**src/rtl/counter_load_sched_pkg.sv**
```systemverilog
// Shared types for the counter load scheduler: FSM state encoding and owner ids.
// No logic, no latency.
// No flow control.
package counter_load_sched_pkg;

  typedef enum logic [1:0] {
    ST_IDLE = 2'd0,
    ST_LOAD = 2'd1,
    ST_RUN  = 2'd2,
    ST_DONE = 2'd3
  } state_t;

  localparam logic OWNER_A = 1'b0;
  localparam logic OWNER_B = 1'b1;

endpackage

```
**src/rtl/counter_load_sched_rr_arb2.sv**
```systemverilog
// Two-way round-robin arbiter: a lone requester wins; on contention the one that did not win last time wins.
// Combinational, zero latency.
// No backpressure; grant is purely advisory until the caller registers it.
module rr_arb2
  import counter_load_sched_pkg::*;
(
  input  logic       last_owner,
  input  logic [1:0] req,
  output logic [1:0] grant
);

  // bit 0 = A, bit 1 = B; on a tie the previous loser is favoured
  always_comb begin
    grant    = 2'b00;
    grant[0] = req[0] & (~req[1] | (last_owner == OWNER_B));
    grant[1] = req[1] & (~req[0] | (last_owner == OWNER_A));
  end

endmodule

```
**src/rtl/counter_load_sched.sv**
```systemverilog
// Schedules one shared loadable counter between requesters A and B; loads the winner's start value, pulses done at TERM.
// ack -> done latency is (TERM-start) mod 2^WIDTH + 3 cycles; all outputs registered.
// Requests held while busy wait for the next IDLE cycle; abort cancels LOAD/RUN. Option: COUNTER_LOAD_SCHED_PERIODIC_EN.
module counter_load_sched
  import counter_load_sched_pkg::*;
#(
  parameter int               WIDTH = 8,
  parameter logic [WIDTH-1:0] TERM  = {WIDTH{1'b1}}
) (
  input  logic             clk,
  input  logic             rst,
  input  logic             req_a,
  input  logic [WIDTH-1:0] data_a,
  output logic             ack_a,
  output logic             done_a,
  input  logic             req_b,
  input  logic [WIDTH-1:0] data_b,
  output logic             ack_b,
  output logic             done_b,
  input  logic             abort,
`ifdef COUNTER_LOAD_SCHED_PERIODIC_EN
  input  logic             periodic,
`endif
  output logic             cnt_load,
  output logic [WIDTH-1:0] cnt_data,
  input  logic [WIDTH-1:0] cnt_count,
  output logic             busy,
  output logic             owner
);

  state_t           state_q, state_d;
  logic [WIDTH-1:0] start_q;
  logic             owner_q;
  logic             last_owner_q;
  logic [1:0]       grant;
  logic             granted;
  logic             rerun;

  logic             ack_a_q, ack_b_q, done_a_q, done_b_q, cnt_load_q;
  logic             ack_a_d, ack_b_d, done_a_d, done_b_d, cnt_load_d;
  logic [WIDTH-1:0] cnt_data_q, cnt_data_d;

  rr_arb2 u_arb (
    .last_owner (last_owner_q),
    .req        ({req_b, req_a}),
    .grant      (grant)
  );

  assign granted = (state_q == ST_IDLE) && (grant != 2'b00);

`ifdef COUNTER_LOAD_SCHED_PERIODIC_EN
  logic periodic_q;

  // periodic flag is captured with the grant and lives for the whole job
  always_ff @(posedge clk or negedge rst) begin
    if (!rst) periodic_q <= 1'b0;
    else if (granted) periodic_q <= periodic;
  end

  assign rerun = periodic_q;
`else
  assign rerun = 1'b0;
`endif

  // state register plus per-job context captured on the grant
  always_ff @(posedge clk or negedge rst) begin
    if (!rst) begin
      state_q      <= ST_IDLE;
      start_q      <= '0;
      owner_q      <= OWNER_A;
      last_owner_q <= OWNER_B;
    end else begin
      state_q <= state_d;
      if (granted) begin
        start_q      <= grant[1] ? data_b : data_a;
        owner_q      <= grant[1] ? OWNER_B : OWNER_A;
        last_owner_q <= grant[1] ? OWNER_B : OWNER_A;
      end
    end
  end

  // next state: abort beats the terminal-count hit, but cannot cancel DONE
  always_comb begin
    state_d = state_q;
    case (state_q)
      ST_IDLE: if (granted) state_d = ST_LOAD;
      ST_LOAD: state_d = abort ? ST_IDLE : ST_RUN;
      ST_RUN: begin
        if (abort) state_d = ST_IDLE;
        else if (cnt_count == TERM) state_d = ST_DONE;
      end
      ST_DONE: state_d = rerun ? ST_LOAD : ST_IDLE;
      default: state_d = ST_IDLE;
    endcase
  end

  // next values of the registered outputs; done is decoded from DONE and shows one cycle later
  always_comb begin
    ack_a_d    = granted & grant[0];
    ack_b_d    = granted & grant[1];
    done_a_d   = (state_q == ST_DONE) && (owner_q == OWNER_A);
    done_b_d   = (state_q == ST_DONE) && (owner_q == OWNER_B);
    cnt_load_d = (state_d == ST_LOAD);
    cnt_data_d = cnt_data_q;
    if (granted) cnt_data_d = grant[1] ? data_b : data_a;
    else if ((state_q == ST_DONE) && rerun) cnt_data_d = start_q;
  end

  // output registers; cnt_data holds its last load value between jobs
  always_ff @(posedge clk or negedge rst) begin
    if (!rst) begin
      ack_a_q    <= 1'b0;
      ack_b_q    <= 1'b0;
      done_a_q   <= 1'b0;
      done_b_q   <= 1'b0;
      cnt_load_q <= 1'b0;
      cnt_data_q <= '0;
    end else begin
      ack_a_q    <= ack_a_d;
      ack_b_q    <= ack_b_d;
      done_a_q   <= done_a_d;
      done_b_q   <= done_b_d;
      cnt_load_q <= cnt_load_d;
      cnt_data_q <= cnt_data_d;
    end
  end

  assign ack_a    = ack_a_q;
  assign ack_b    = ack_b_q;
  assign done_a   = done_a_q;
  assign done_b   = done_b_q;
  assign cnt_load = cnt_load_q;
  assign cnt_data = cnt_data_q;
  assign busy     = (state_q != ST_IDLE);
  assign owner    = owner_q;

endmodule

```
**config.mk**
```make
export PLATFORM = ihp-sg13g2
export DESIGN_NAME = counter_load_sched
export DESIGN_NICKNAME = d
export VERILOG_FILES = /design/src/rtl/counter_load_sched_pkg.sv /design/src/rtl/counter_load_sched_rr_arb2.sv /design/src/rtl/counter_load_sched.sv
export SDC_FILE = /design/constraint.sdc
export NUM_CORES = 1
export LEC_CHECK = 0
export ABC_CLOCK_PERIOD_IN_PS = 800
export BUFFER_PORTS_ARGS = -buffer_cell sg13g2_buf_2
export CAP_MARGIN = 20
export CORE_AREA = 25 25 88 91
export CTS_CLUSTER_DIAMETER = 80
export DETAILED_ROUTE_END_ITERATION = 7
export DIE_AREA = 0 0 113 116
export GPL_TIMING_DRIVEN = 0
export PLACE_DENSITY = 0.7
export SYNTH_ARGS = -nofsm -noshare
export SYNTH_HDL_FRONTEND = slang
export SYNTH_SLANG_ARGS = --single-unit
```
**constraint.sdc**
```tcl
create_clock -name clk -period 0.8 [get_ports clk]
set_input_delay 0.12 -clock clk [delete_from_list [all_inputs] [get_ports clk]]
set_output_delay 0.12 -clock clk [all_outputs]
set_load 0.01 [all_outputs]
```
## Yosys cells after proc, flatten, opt, wreduce, memory -nomap -nowiden

Index checks and enable logic that the tools add are counted.

- Bitwise gates (word level): 10
- Equality and inequality tests: 5
- Mux-type cells: 8
- Reduce and logical (&&, ||, !) cells: 6

Operator list:

| operator | number |
|---|---|
| two-way mux 8 bit | 2 |
| equality test 8 bit, second input constant | 1 |
| two-way mux 2 bit | 4 |
| one-hot mux 2 bit (4 select lines) | 1 |
| AND 1 bit | 4 |
| equality test 2 x 1 -> 1 bit, second input constant | 2 |
| equality test 2 bit, second input constant | 2 |
| NOT 1 bit | 4 |
| nonzero test 2 bit | 2 |
| logical AND 1 bit | 3 |
| zero test 2 bit | 1 |
| OR 1 bit | 2 |
| two-way mux 1 bit | 1 |

- Flip-flop bits (word level): 17
- Logic and storage cells: 38

## Logic depth before layout (Yosys ltp)

Gate-level depths: netlist of run 1.

- Word-level depth: 8
- Gate-level depth with buffers: 4
- Gate-level depth less buffers: 4

## Modules after synthesis

From an unflattened synthesis of run 1, not the netlist that was laid out.

- Cell total of the unflattened synthesis: 61
- Area total of the unflattened synthesis: 1,424.3 um2

Modules (own cells, without submodules):

| module | area each (um2) | seq. area each (um2) | times used | cells an instance |
|---|---|---|---|---|
| counter_load_sched | 1,391.6 | 832.8 | 1 | 57 |
| rr_arb2 | 32.7 | 0.0 | 1 | 4 |

## Least setup slack after synthesis of run 1

No wires, ideal clock.

- Path kind: reg2reg
- Start: register state_q[1]
- End: register cnt_data_q[1], in the netlist cnt_data[1]
- Cell stages (with the launch flop): 5
- Period minus slack after synthesis: 773 ps
- Arrival: 653 ps
- Data required time: 679 ps
- Buffers on the path: 1
- Path slack: 27 ps
- Cell sequence: dfrbpq_1 -> nor2_2 -> buf_8 -> nand4_1 -> nand3_1

- Word-level cells in the longest chain between the ends: 2

Ends and longest elaborated chain:

| item | RTL line | source |
|---|---|---|
| start, declared | counter_load_sched.sv:31 | `state_t state_q, state_d;` |
| start signal, assigned | counter_load_sched.sv:73 | `state_q <= state_d;` |
| zero test 2 bit | counter_load_sched.sv:49 | `assign granted = (state_q == ST_IDLE) && (grant != 2'b00);` |
| logical AND 1 bit | counter_load_sched.sv:49 |  |
| end signal, assigned | counter_load_sched.sv:124 | `cnt_data_q <= cnt_data_d;` |
| end, declared | counter_load_sched.sv:41 | `logic [WIDTH-1:0] cnt_data_q, cnt_data_d;` |

Every way passes these cells.
A chain may end at the register's enable or synchronous reset.

## Worst setup path after layout of run 1

- Start: register state_q[1]
- End: output busy

- Word-level cells in the longest chain between the ends: 1

Ends and longest elaborated chain:

| item | RTL line | source |
|---|---|---|
| nonzero test 2 bit | counter_load_sched.sv:134 | `assign busy = (state_q != ST_IDLE);` |
| end, declared | counter_load_sched.sv:27 | `output logic busy,` |

Every way passes these cells.

==> results_dict.tcl, run 1 <==
set metrics [dict create \
    status "complete, but fails checks" \
    failed_checks "setup timing" \
    fmax_mhz 1160 \
    die-width_um 113 \
    die_h_um 116 \
    dp_hpwl_mm 3.422 \
    grt_pass1_vias 861 \
    drive_gt1_share_pct 45.21 \
    antenna_cells 0 \
    yosys-top-cells-count "17 x dfrbpq_1, 15 x nand4_1, 9 x o21ai_1, 8 x nand3_1, 4 x inv_1" \
    fin_crit_ns 0.8617 \
    ir_drop_mv 17.72 \
    critical_path_required_ns 0.68 \
    yosys_warnings 1 \
    ys_seq_area_share_pct 56.67 \
    synthToLayoutAreaGrowth_pct 46.54 \
    antenna_found_initial 0 \
    start_util_pct 36.65 \
    p_leak_nw 132.2 \
    clockBufferDepth 2 \
    finalWorstSetupSlack_ns -0.06173 \
    max_slew_margin_pct 90.84 \
    insertion_delay_ns 0.19 \
    dr.pass1.iters 4 \
    drv_fanout 0 \
    min_path_type "in -> reg" \
    metal4_length_um 307 \
    synth_area_leader_cell "dfrbpq_1" \
    maxCapViolCount 0 \
    vias 882 \
    cts-root-buf "buf_2" \
    setup_viol 10 \
    worst_path_max_delay_cell "dfrbpq_2" \
    syn_avg_cell_area_um2 18.60 \
    pre_cts_ws_ns -0.2320 \
    crit_fanout 8 \
    path_clk_slew_ns 0.06 \
    hold_ws_ns 0.05583 \
    n_tap_cell 0 \
    synth_top_area_share_pct 56.67 \
    drt-metal2-wl_mm 2.541 \
    drt_iter0_drc 79 \
    timing.rr.start "state_q[1]" \
    port-buffer-count 43 \
    grt_max_degree 9 \
    htreeDepth 2 \
    cp_slowest_stage_delay_ns 0.20 \
    cts.sinks 17 \
    viasPerCell 6.041 \
    worstHoldStart "abort" \
    ys.flop_type "dfrbpq_1" \
    setup.worst_path.start "state_q[1]" \
    boundaryPins 44 \
    grt_first_pass_wirelength_mm 6.328 \
    synth_area_um2 1470 \
    row_count 17 \
    path_cells "nor2_2 > inv_4 > buf_16 > buf_8" \
    dieArea_um2 13110 \
    hold_buffers 0 \
    tightest_slew_ns 0.2297 \
    wl_mm 4.308 \
    startpoint_type "flop" \
    endpoint_kind "output port" \
    maxSlewViolCount 0 \
    wl_metal3_mm 1.459 \
    cts_tree "built" \
    syn_nets 108 \
    synth_cells 79 \
    final_cell_count_no_fill 146 \
    place_area_um2 1903 \
    post-route-period-util_pct 107.7 \
    overflow 0 \
    hold_violations 0 \
    yosysUniqueCellTypes 21 \
    grt_setup_unrepaired "true" \
    route.detailed.drc 0 \
    final_area_um2 2154 \
    cp_top_family "buffers and inverters" \
    grt_usage_pct 4.618 \
    cp_data_arrival_time_ns 0.74 \
    ant_nets 0 \
    place_inst 128 \
    tns_ns -0.2516 \
    yosysMostFrequentCell "dfrbpq_1" \
    coreArea_um2 4010 \
    final_nets 174 \
    finClkSkew_ns 0.01117 \
    setup.worst_path.class "reg -> out" \
    synth_area_leaders "dfrbpq_1 57%, nand4_1 11%, o21ai_1 5.6%, nand3_1 4.9%, nand2b_2 2.0%" \
    post_drt_wl_per_cell_um 29.51 \
    powerDensity_nw_per_um2 1752 \
    place.gp.congestion 0.4815 \
    synth-seq-cells 17 \
    cts_made_buffers 5 \
    path_buf_inv 3 \
]
==> layout make-up <==
cell class | count | area [um2]
Multi-Input combinational cell | 54 | 562.5
Buffer | 3 | 41.73
Fill cell | 224 | 1856
Clock buffer | 5 | 45.36
Clock inverter | 3 | 16.33
Inverter | 5 | 32.66
Sequential cell | 17 | 836.4
Timing Repair Buffer | 59 | 618.7
==> worst paths after layout <==
path	depth (start not counted)	end	slack [ns]
hold reg to reg	1	done_a	0.30
max in group asynchronous	3	done_b	0.12
setup reg to reg	5	cnt_data[5]	-0.04
min in group asynchronous	1	last_owner_q	0.11
setup / recovery	4	busy	-0.06
hold / removal	2	state_q[1]	0.06
==> registers in the layout, indices dropped and copies added (netlist names) <==
signal / cells
cnt_load: 1
state_q: 2
cnt_data: 8
last_owner_q: 1
owner: 1
ack_a: 1
ack_b: 1
done_a: 1
done_b: 1
==> stage by stage <==
| step | power, W | util (%) |
|---|---|---|
| final | 0.003773 | 53.71 |
| after CTS | 0.003755 | 53.26 |
| after floorplan | 0.002423 | - |
| after global routing | 0.003989 | 53.71 |
| after detailed placement | 0.002938 | 47.47 |
| after global placement | 0.002854 | 46.38 |
==> placed cells by master (no fill, tap or decap), drive strengths merged <==
cell,instances
a21o,2
a221oi,1
a22oi,1
and2,3
and3,2
buf,67
dfrbpq,17
inv,8
nand2,2
nand2b,2
nand3,8
nand4,15
nor2,4
nor2b,3
nor3,1
o21ai,9
xnor2,1
==> layer usage <==
metal | GRT usage, % | vias to the layer above | share of wire [%]
Metal1 | - | 438 | -
Metal2 | 13.64 | 398 | 59
Metal3 | 5.487 | 46 | 34
Metal4 | 0.2110 | 0 | 7.1
Metal5 | 0 | - | 0
==> power breakdown <==
| group | internal [W] | switching, W |
|---|---|---|
| Combinational | 0.000924 | 0.000719 |
| Sequential | 0.00167 | 0.000128 |
| Clock | 0.000135 | 0.000200 |
| Total | 0.00273 | 0.00105 |
==> kinds of logic after synthesis <==
group	count (synthesis)	synth area share, %
buffers and inverters	8	5.062
AND/OR/NAND/NOR	40	28.27
XOR/XNOR	1	0.9877
flip-flops	17	56.67
AO/OA/AOI/OAI	13	9.010
==> repair_timing <==
action / 4_1_cts / 5_1_grt
setup buffers: 8 / 2
pin swaps: 9 / 6
gates resized for setup: 14 / 1
endpoints found under the setup margin: 12 / 11
Note: power is estimated with default switching activity, not from simulation.
==> run 2: changes to the inputs <==
--- a/config.mk
+++ b/config.mk
@@ -14,6 +14,7 @@
 export DIE_AREA = 0 0 113 116
 export GPL_TIMING_DRIVEN = 0
 export PLACE_DENSITY = 0.7
+export RECOVER_POWER = 25
 export SYNTH_ARGS = -nofsm -noshare
 export SYNTH_HDL_FRONTEND = slang
 export SYNTH_SLANG_ARGS = --single-unit
==> run 2 against run 1 <==
Against the previous run: the run still ends with setup timing unresolved; via count is 0.23% lower; combinational power hardly changed; design area hardly changed; wire length is 0.12% lower; hold slack better by 0.0045 ns; die area stayed put; register-to-register slack hardly changed; critical endpoint unchanged; largest cell class unchanged.
==> results_dict.tcl, run 2 (synthesized netlist as in run 1, its figures left out) <==
set metrics [dict create \
    cts_tree "built" \
    drive_gt1_share_pct 44.52 \
    setup.worst_path.class "reg -> out" \
    critical_path_required_ns 0.68 \
    overflow 0 \
    antenna_cells 0 \
    hold_end "state_q[1]" \
    insertion_delay_ns 0.19 \
    grt_first_pass_wirelength_mm 6.328 \
    finalWorstSetupSlack_ns -0.05339 \
    failed_checks "setup timing" \
    row_count 17 \
    reg2reg_slack_ns -0.04 \
    grt_max_degree 9 \
    ir_drop_mv 17.66 \
    die_h_um 116 \
    n_tap_cell 0 \
    start_util_pct 36.65 \
    antenna_found_initial 0 \
    p_switching_w 0.001042 \
    grt_setup_unrepaired "true" \
    drt-metal2-wl_mm 2.500 \
    worstHoldStart "abort" \
    setup_viol 9 \
    pwr-share-comb_pct 43.6 \
    synthToLayoutAreaGrowth_pct 46.42 \
    drv_fanout 0 \
    powerDensity_nw_per_um2 1751 \
    maxSlewViolCount 0 \
    endpoint_kind "output port" \
    drt_iter0_drc 73 \
    vias 880 \
    tns_ns -0.2019 \
    dr.pass1.iters 4 \
    cts.sinks 17 \
    maxCapViolCount 0 \
    dp_hpwl_mm 3.422 \
    mostFrequentLayoutCells "51 x buf_2, 15 x nand4_1, 15 x dfrbpq_1, 11 x buf_1, 9 x o21ai_1" \
    timing.rr.start "state_q[1]" \
    min_path_type "in -> reg" \
    r2r_cells 5 \
    pre_cts_ws_ns -0.2320 \
    viasPerCell 6.027 \
    dieArea_um2 13110 \
    wl_mm 4.303 \
    largest_reg_flops 8 \
    metal4_length_um 349 \
    grt_usage_pct 4.618 \
    startpoint_type "flop" \
    post_drt_wl_per_cell_um 29.47 \
    route.detailed.drc 0 \
    port-buffer-count 43 \
    cts-root-buf "buf_2" \
    fin_crit_ns 0.8534 \
    swShare_pct 27.66 \
    power.total_w 0.003769 \
    pwr-share-seq_pct 47.6 \
    fmax_mhz 1172 \
    post-route-period-util_pct 106.7 \
    coreArea_um2 4010 \
    crit_fanout 8 \
    boundaryPins 44 \
    clkPwrFrac_pct 8.8 \
    ant_nets 0 \
    path_clk_slew_ns 0.06 \
    clockBufferDepth 2 \
    cp_data_arrival_time_ns 0.73 \
    hold_violations 0 \
    wl_metal3_mm 1.431 \
    finClkSkew_ns 0.01106 \
    final_nets 174 \
    max_slew_margin_pct 90.83 \
    p_leak_nw 132.1 \
    die-width_um 113 \
    r2r-end "cnt_data[5]" \
    htreeDepth 2 \
    final_common_cell "buf_2" \
    tightest_slew_ns 0.2299 \
    place.gp.congestion 0.4815 \
    cts_made_buffers 5 \
    worstHoldPathCells 2 \
    p_int_w 0.002726 \
    status "complete, but fails checks" \
    grt_pass1_vias 861 \
]
-- run 2: final cells by class --
cell class	instances	area [um2]
inverter	5	32.66
multi-input combinational	54	562.5
clock buffer	5	45.36
sequential	17	836.4
timing repair buffer	59	616.9
clock inverter	3	16.33
buffer	3	41.73
fill	224	1858
-- run 2: per-layer routing --
layer / share of wire (%) / GRT usage [%] / up-vias
Metal5: 0.51 / 0 / -
Metal4: 8.1 / 0.2110 / 3
Metal1: - / - / 438
Metal3: 33 / 5.487 / 55
Metal2: 58 / 13.64 / 384
-- run 2: how the worst max path moves through the flow --
| stage | startpoint | to | slack [ns] | cells past startpoint |
|---|---|---|---|---|
| detailed placement | state_q[1] | cnt_data[3] | -0.23 | 5 |
| finish | state_q[1] | busy | -0.05 | 4 |
| CTS | state_q[0] | busy | -0.05 | 4 |
| floorplan | state_q[1] | cnt_data[1] | 0.03 | 4 |
| global placement | state_q[1] | cnt_data[3] | -0.05 | 4 |
| global route | state_q[1] | busy | -0.11 | 4 |
-- run 2: worst max-delay path, cell delays in order (launching register included) --
cell and delay [ns]:
dfrbpq_2 0.20, nor2_2 0.14, inv_4 0.06, buf_16 0.08
buf_8 0.07
-- run 2: power groups by stage --
stage / clock [W] / combinational [W] / sequential (W)
after floorplan: 0 / 0.000565 / 0.00186
after global placement: 0 / 0.00104 / 0.00181
after detailed placement: 0 / 0.00110 / 0.00184
after CTS: 0.000338 / 0.00163 / 0.00179
after global routing: 0.000383 / 0.00178 / 0.00182
final: 0.000333 / 0.00164 / 0.00179
-- run 2: what timing repair did --
item / in CTS / in global routing
setup buffers: 8 / 2
setup endpoints to repair: 12 / 11
pin swaps: 9 / 6
hold buffers: 0 / 0
resized for setup: 14 / 1
-- run 2: through the flow --
step	cell area (um2)	utilization, %	cells	hold slack [ns]
finish	2152	53.67	146	0.06028
CTS	2136	53.26	144	0.05511
detailed placement	1903	47.47	128	0.2538
global placement	1860	46.38	122	0.2431
floorplan	1470	-	79	0.1759
global route	2152	53.67	146	0.03451
==> run 3: changes to the inputs <==
--- a/config.mk
+++ b/config.mk
@@ -6,14 +6,14 @@
 export NUM_CORES = 1
 export LEC_CHECK = 0
 export ABC_CLOCK_PERIOD_IN_PS = 800
-export BUFFER_PORTS_ARGS = -buffer_cell sg13g2_buf_2
+export BUFFER_PORTS_ARGS = -buffer_cell sg13g2_buf_1
 export CAP_MARGIN = 20
 export CORE_AREA = 25 25 88 91
 export CTS_CLUSTER_DIAMETER = 80
 export DETAILED_ROUTE_END_ITERATION = 7
 export DIE_AREA = 0 0 113 116
 export GPL_TIMING_DRIVEN = 0
-export PLACE_DENSITY = 0.7
+export PLACE_DENSITY = 0.71
 export RECOVER_POWER = 25
 export SYNTH_ARGS = -nofsm -noshare
 export SYNTH_HDL_FRONTEND = slang
==> run 3 against run 2 <==
Against the previous run: utilization down 2.0 points; the flow still finishes with violations (setup timing); sequential power about the same; via count down 6.3%; final cell count up 1.4%; global-route usage about the same; highest routed layer is now Metal4; design area down 3.7%; register-to-register slack about the same; critical path depth unchanged; first-iteration DRC count up 99%; sequential share of layout area up 1.5 points; critical path type unchanged.
==> results_dict.tcl, run 3 (synthesized netlist as in run 1, its figures left out) <==
set metrics [dict create \
    finalWorstSetupSlack_ns -0.05986 \
    timing.rr.start "state_q[1]" \
    endpoint_kind "output port" \
    die-width_um 113 \
    min_path_type "in -> reg" \
    path_cells "nor2_2 > inv_4 > buf_16 > buf_8" \
    start_util_pct 36.65 \
    post_drt_wl_per_cell_um 27.84 \
    hold_ws_ns 0.05582 \
    grt_first_pass_wirelength_mm 6.040 \
    dp_hpwl_mm 3.155 \
    cp_top_family "buffers and inverters" \
    final_common_cell "buf_1" \
    hold_end "state_q[1]" \
    failed_checks "setup timing" \
    maxCapViolCount 0 \
    ant_nets 0 \
    finClkSkew_ns 0.01674 \
    use_metal3_pct 5.179 \
    overflow 0 \
    ir_drop_mv 11.08 \
    grt-busiest-layer "Metal2" \
    powerDensity_nw_per_um2 1767 \
    place_area_um2 1825 \
    place.gp.congestion 0.4936 \
    crit_fanout 6 \
    p_switching_w 0.001044 \
    wl_mm 4.120 \
    hold_violations 0 \
    worstHoldPathCells 2 \
    cts_made_buffers 5 \
    reg2reg_slack_ns -0.05 \
    final_nets 176 \
    r2r-end "owner" \
    p_int_w 0.002618 \
    clkPwrFrac_pct 9.6 \
    route.detailed.drc 0 \
    cts-root-buf "buf_2" \
    grt_max_degree 9 \
    final_area_um2 2072 \
    fmax_mhz 1163 \
    cts.sinks 17 \
    drt_iter0_drc 145 \
    fin_crit_ns 0.8599 \
    pwr-share-comb_pct 41.7 \
    critical_path_required_ns 0.68 \
    grt_usage_pct 4.611 \
    status "complete, but fails checks" \
    boundaryPins 44 \
    coreArea_um2 4010 \
    path_clk_slew_ns 0.06 \
    viasPerCell 5.574 \
    setup_viol 11 \
    metal4_usage_pct 0 \
    mostFrequentLayoutCells "57 x buf_1, 15 x nand4_1, 15 x dfrbpq_1, 9 x o21ai_1" \
    worst_path_max_delay_cell "dfrbpq_2" \
    htreeDepth 2 \
    dieArea_um2 13110 \
    die_h_um 116 \
    synthToLayoutAreaGrowth_pct 40.99 \
    grt_pass1_vias 810 \
    worstHoldStart "abort" \
    insertion_delay_ns 0.21 \
    tightest_slew_ns 0.2277 \
    antenna_found_initial 0 \
    swShare_pct 28.51 \
    cp_data_arrival_time_ns 0.74 \
    cp_slowest_stage_delay_ns 0.20 \
    dr.pass1.iters 4 \
    antenna_cells 0 \
    vias 825 \
    drv_fanout 0 \
    n_tap_cell 0 \
    cts_tree "built" \
    row_count 17 \
    grt_setup_unrepaired "true" \
    maxSlewViolCount 0 \
    max_slew_margin_pct 90.92 \
    largest_reg_flops 8 \
    setup.worst_path.class "reg -> out" \
    pwr-share-seq_pct 48.7 \
    clockBufferDepth 2 \
    grtUsagemetal2_pct 14.21 \
    path_buf_inv 3 \
    port-buffer-count 43 \
    drive_gt1_share_pct 14.19 \
    post-route-period-util_pct 107.5 \
    p_leak_nw 135.3 \
    r2r_cells 5 \
    startpoint_type "flop" \
]
[run 3: metrics by stage]
stage	setup WS (ns)	power, W	cells	utilization, %	TNS [ns]
4_1_cts	-0.05834	0.003671	149	51.86	-0.1814
6_report	-0.05986	0.003662	148	51.67	-0.2897
5_1_grt	-0.1087	0.003873	148	51.67	-0.8532
2_1_floorplan	0.02657	0.002423	79	-	0
3_3_place_gp	-0.05034	0.002765	122	44.43	-0.3795
3_5_place_dp	-0.2369	0.002829	128	45.52	-2.088
[run 3: layer usage]
| layer | vias up | part of all wire, % | wire length [um] |
|---|---|---|---|
| Metal2 | 346 | 64 | 2641 |
| Metal3 | 35 | 32 | 1327 |
| Metal1 | 444 | - | - |
| Metal5 | - | 0 | 0 |
| Metal4 | 0 | 3.7 | 151 |
[run 3: timing repair]
item | CTS | global route
endpoints found under the setup margin | 12 | 14
setup buffers | 13 | 0
gates resized for setup | 13 | 0
hold buffers | 0 | 0
pin swaps | 15 | 6
[run 3: how the worst max path moves through the flow]
stage                     startpoint     endpoint  slack, ns  cells past startpoint
after detailed placement  state_q[1]  cnt_data[2]      -0.24                      5
after global placement    state_q[1]  cnt_data[3]      -0.05                      4
after CTS                 state_q[0]         busy      -0.06                      4
final                     state_q[1]         busy      -0.06                      4
after global routing      state_q[1]         busy      -0.11                      4
after floorplan           state_q[1]  cnt_data[1]       0.03                      4
[run 3: power by group through the flow]
stage          registers (W)  logic [W]  clock network [W]
6_report             0.00178    0.00153           0.000353
3_3_place_gp         0.00181   0.000956                  0
2_1_floorplan        0.00186   0.000565                  0
3_5_place_dp         0.00182    0.00100                  0
5_1_grt              0.00181    0.00167           0.000395
4_1_cts              0.00179    0.00154           0.000350
[run 3: final cells by class]
class,instances,area (um2)
fill,227,1938
sequential,17,836.4
multi-input combinational,54,562.5
timing repair buffer,61,537.1
clock buffer,5,45.36
buffer,3,41.73
inverter,5,32.66
clock inverter,3,16.33
[run 3: worst reg2reg max path, stage delays in order (launching register included)]
cell,delay [ns]
dfrbpq_2,0.20
nor2_2,0.13
buf_1,0.12
buf_2,0.09
nand2b_2,0.08
a21o_1,0.12
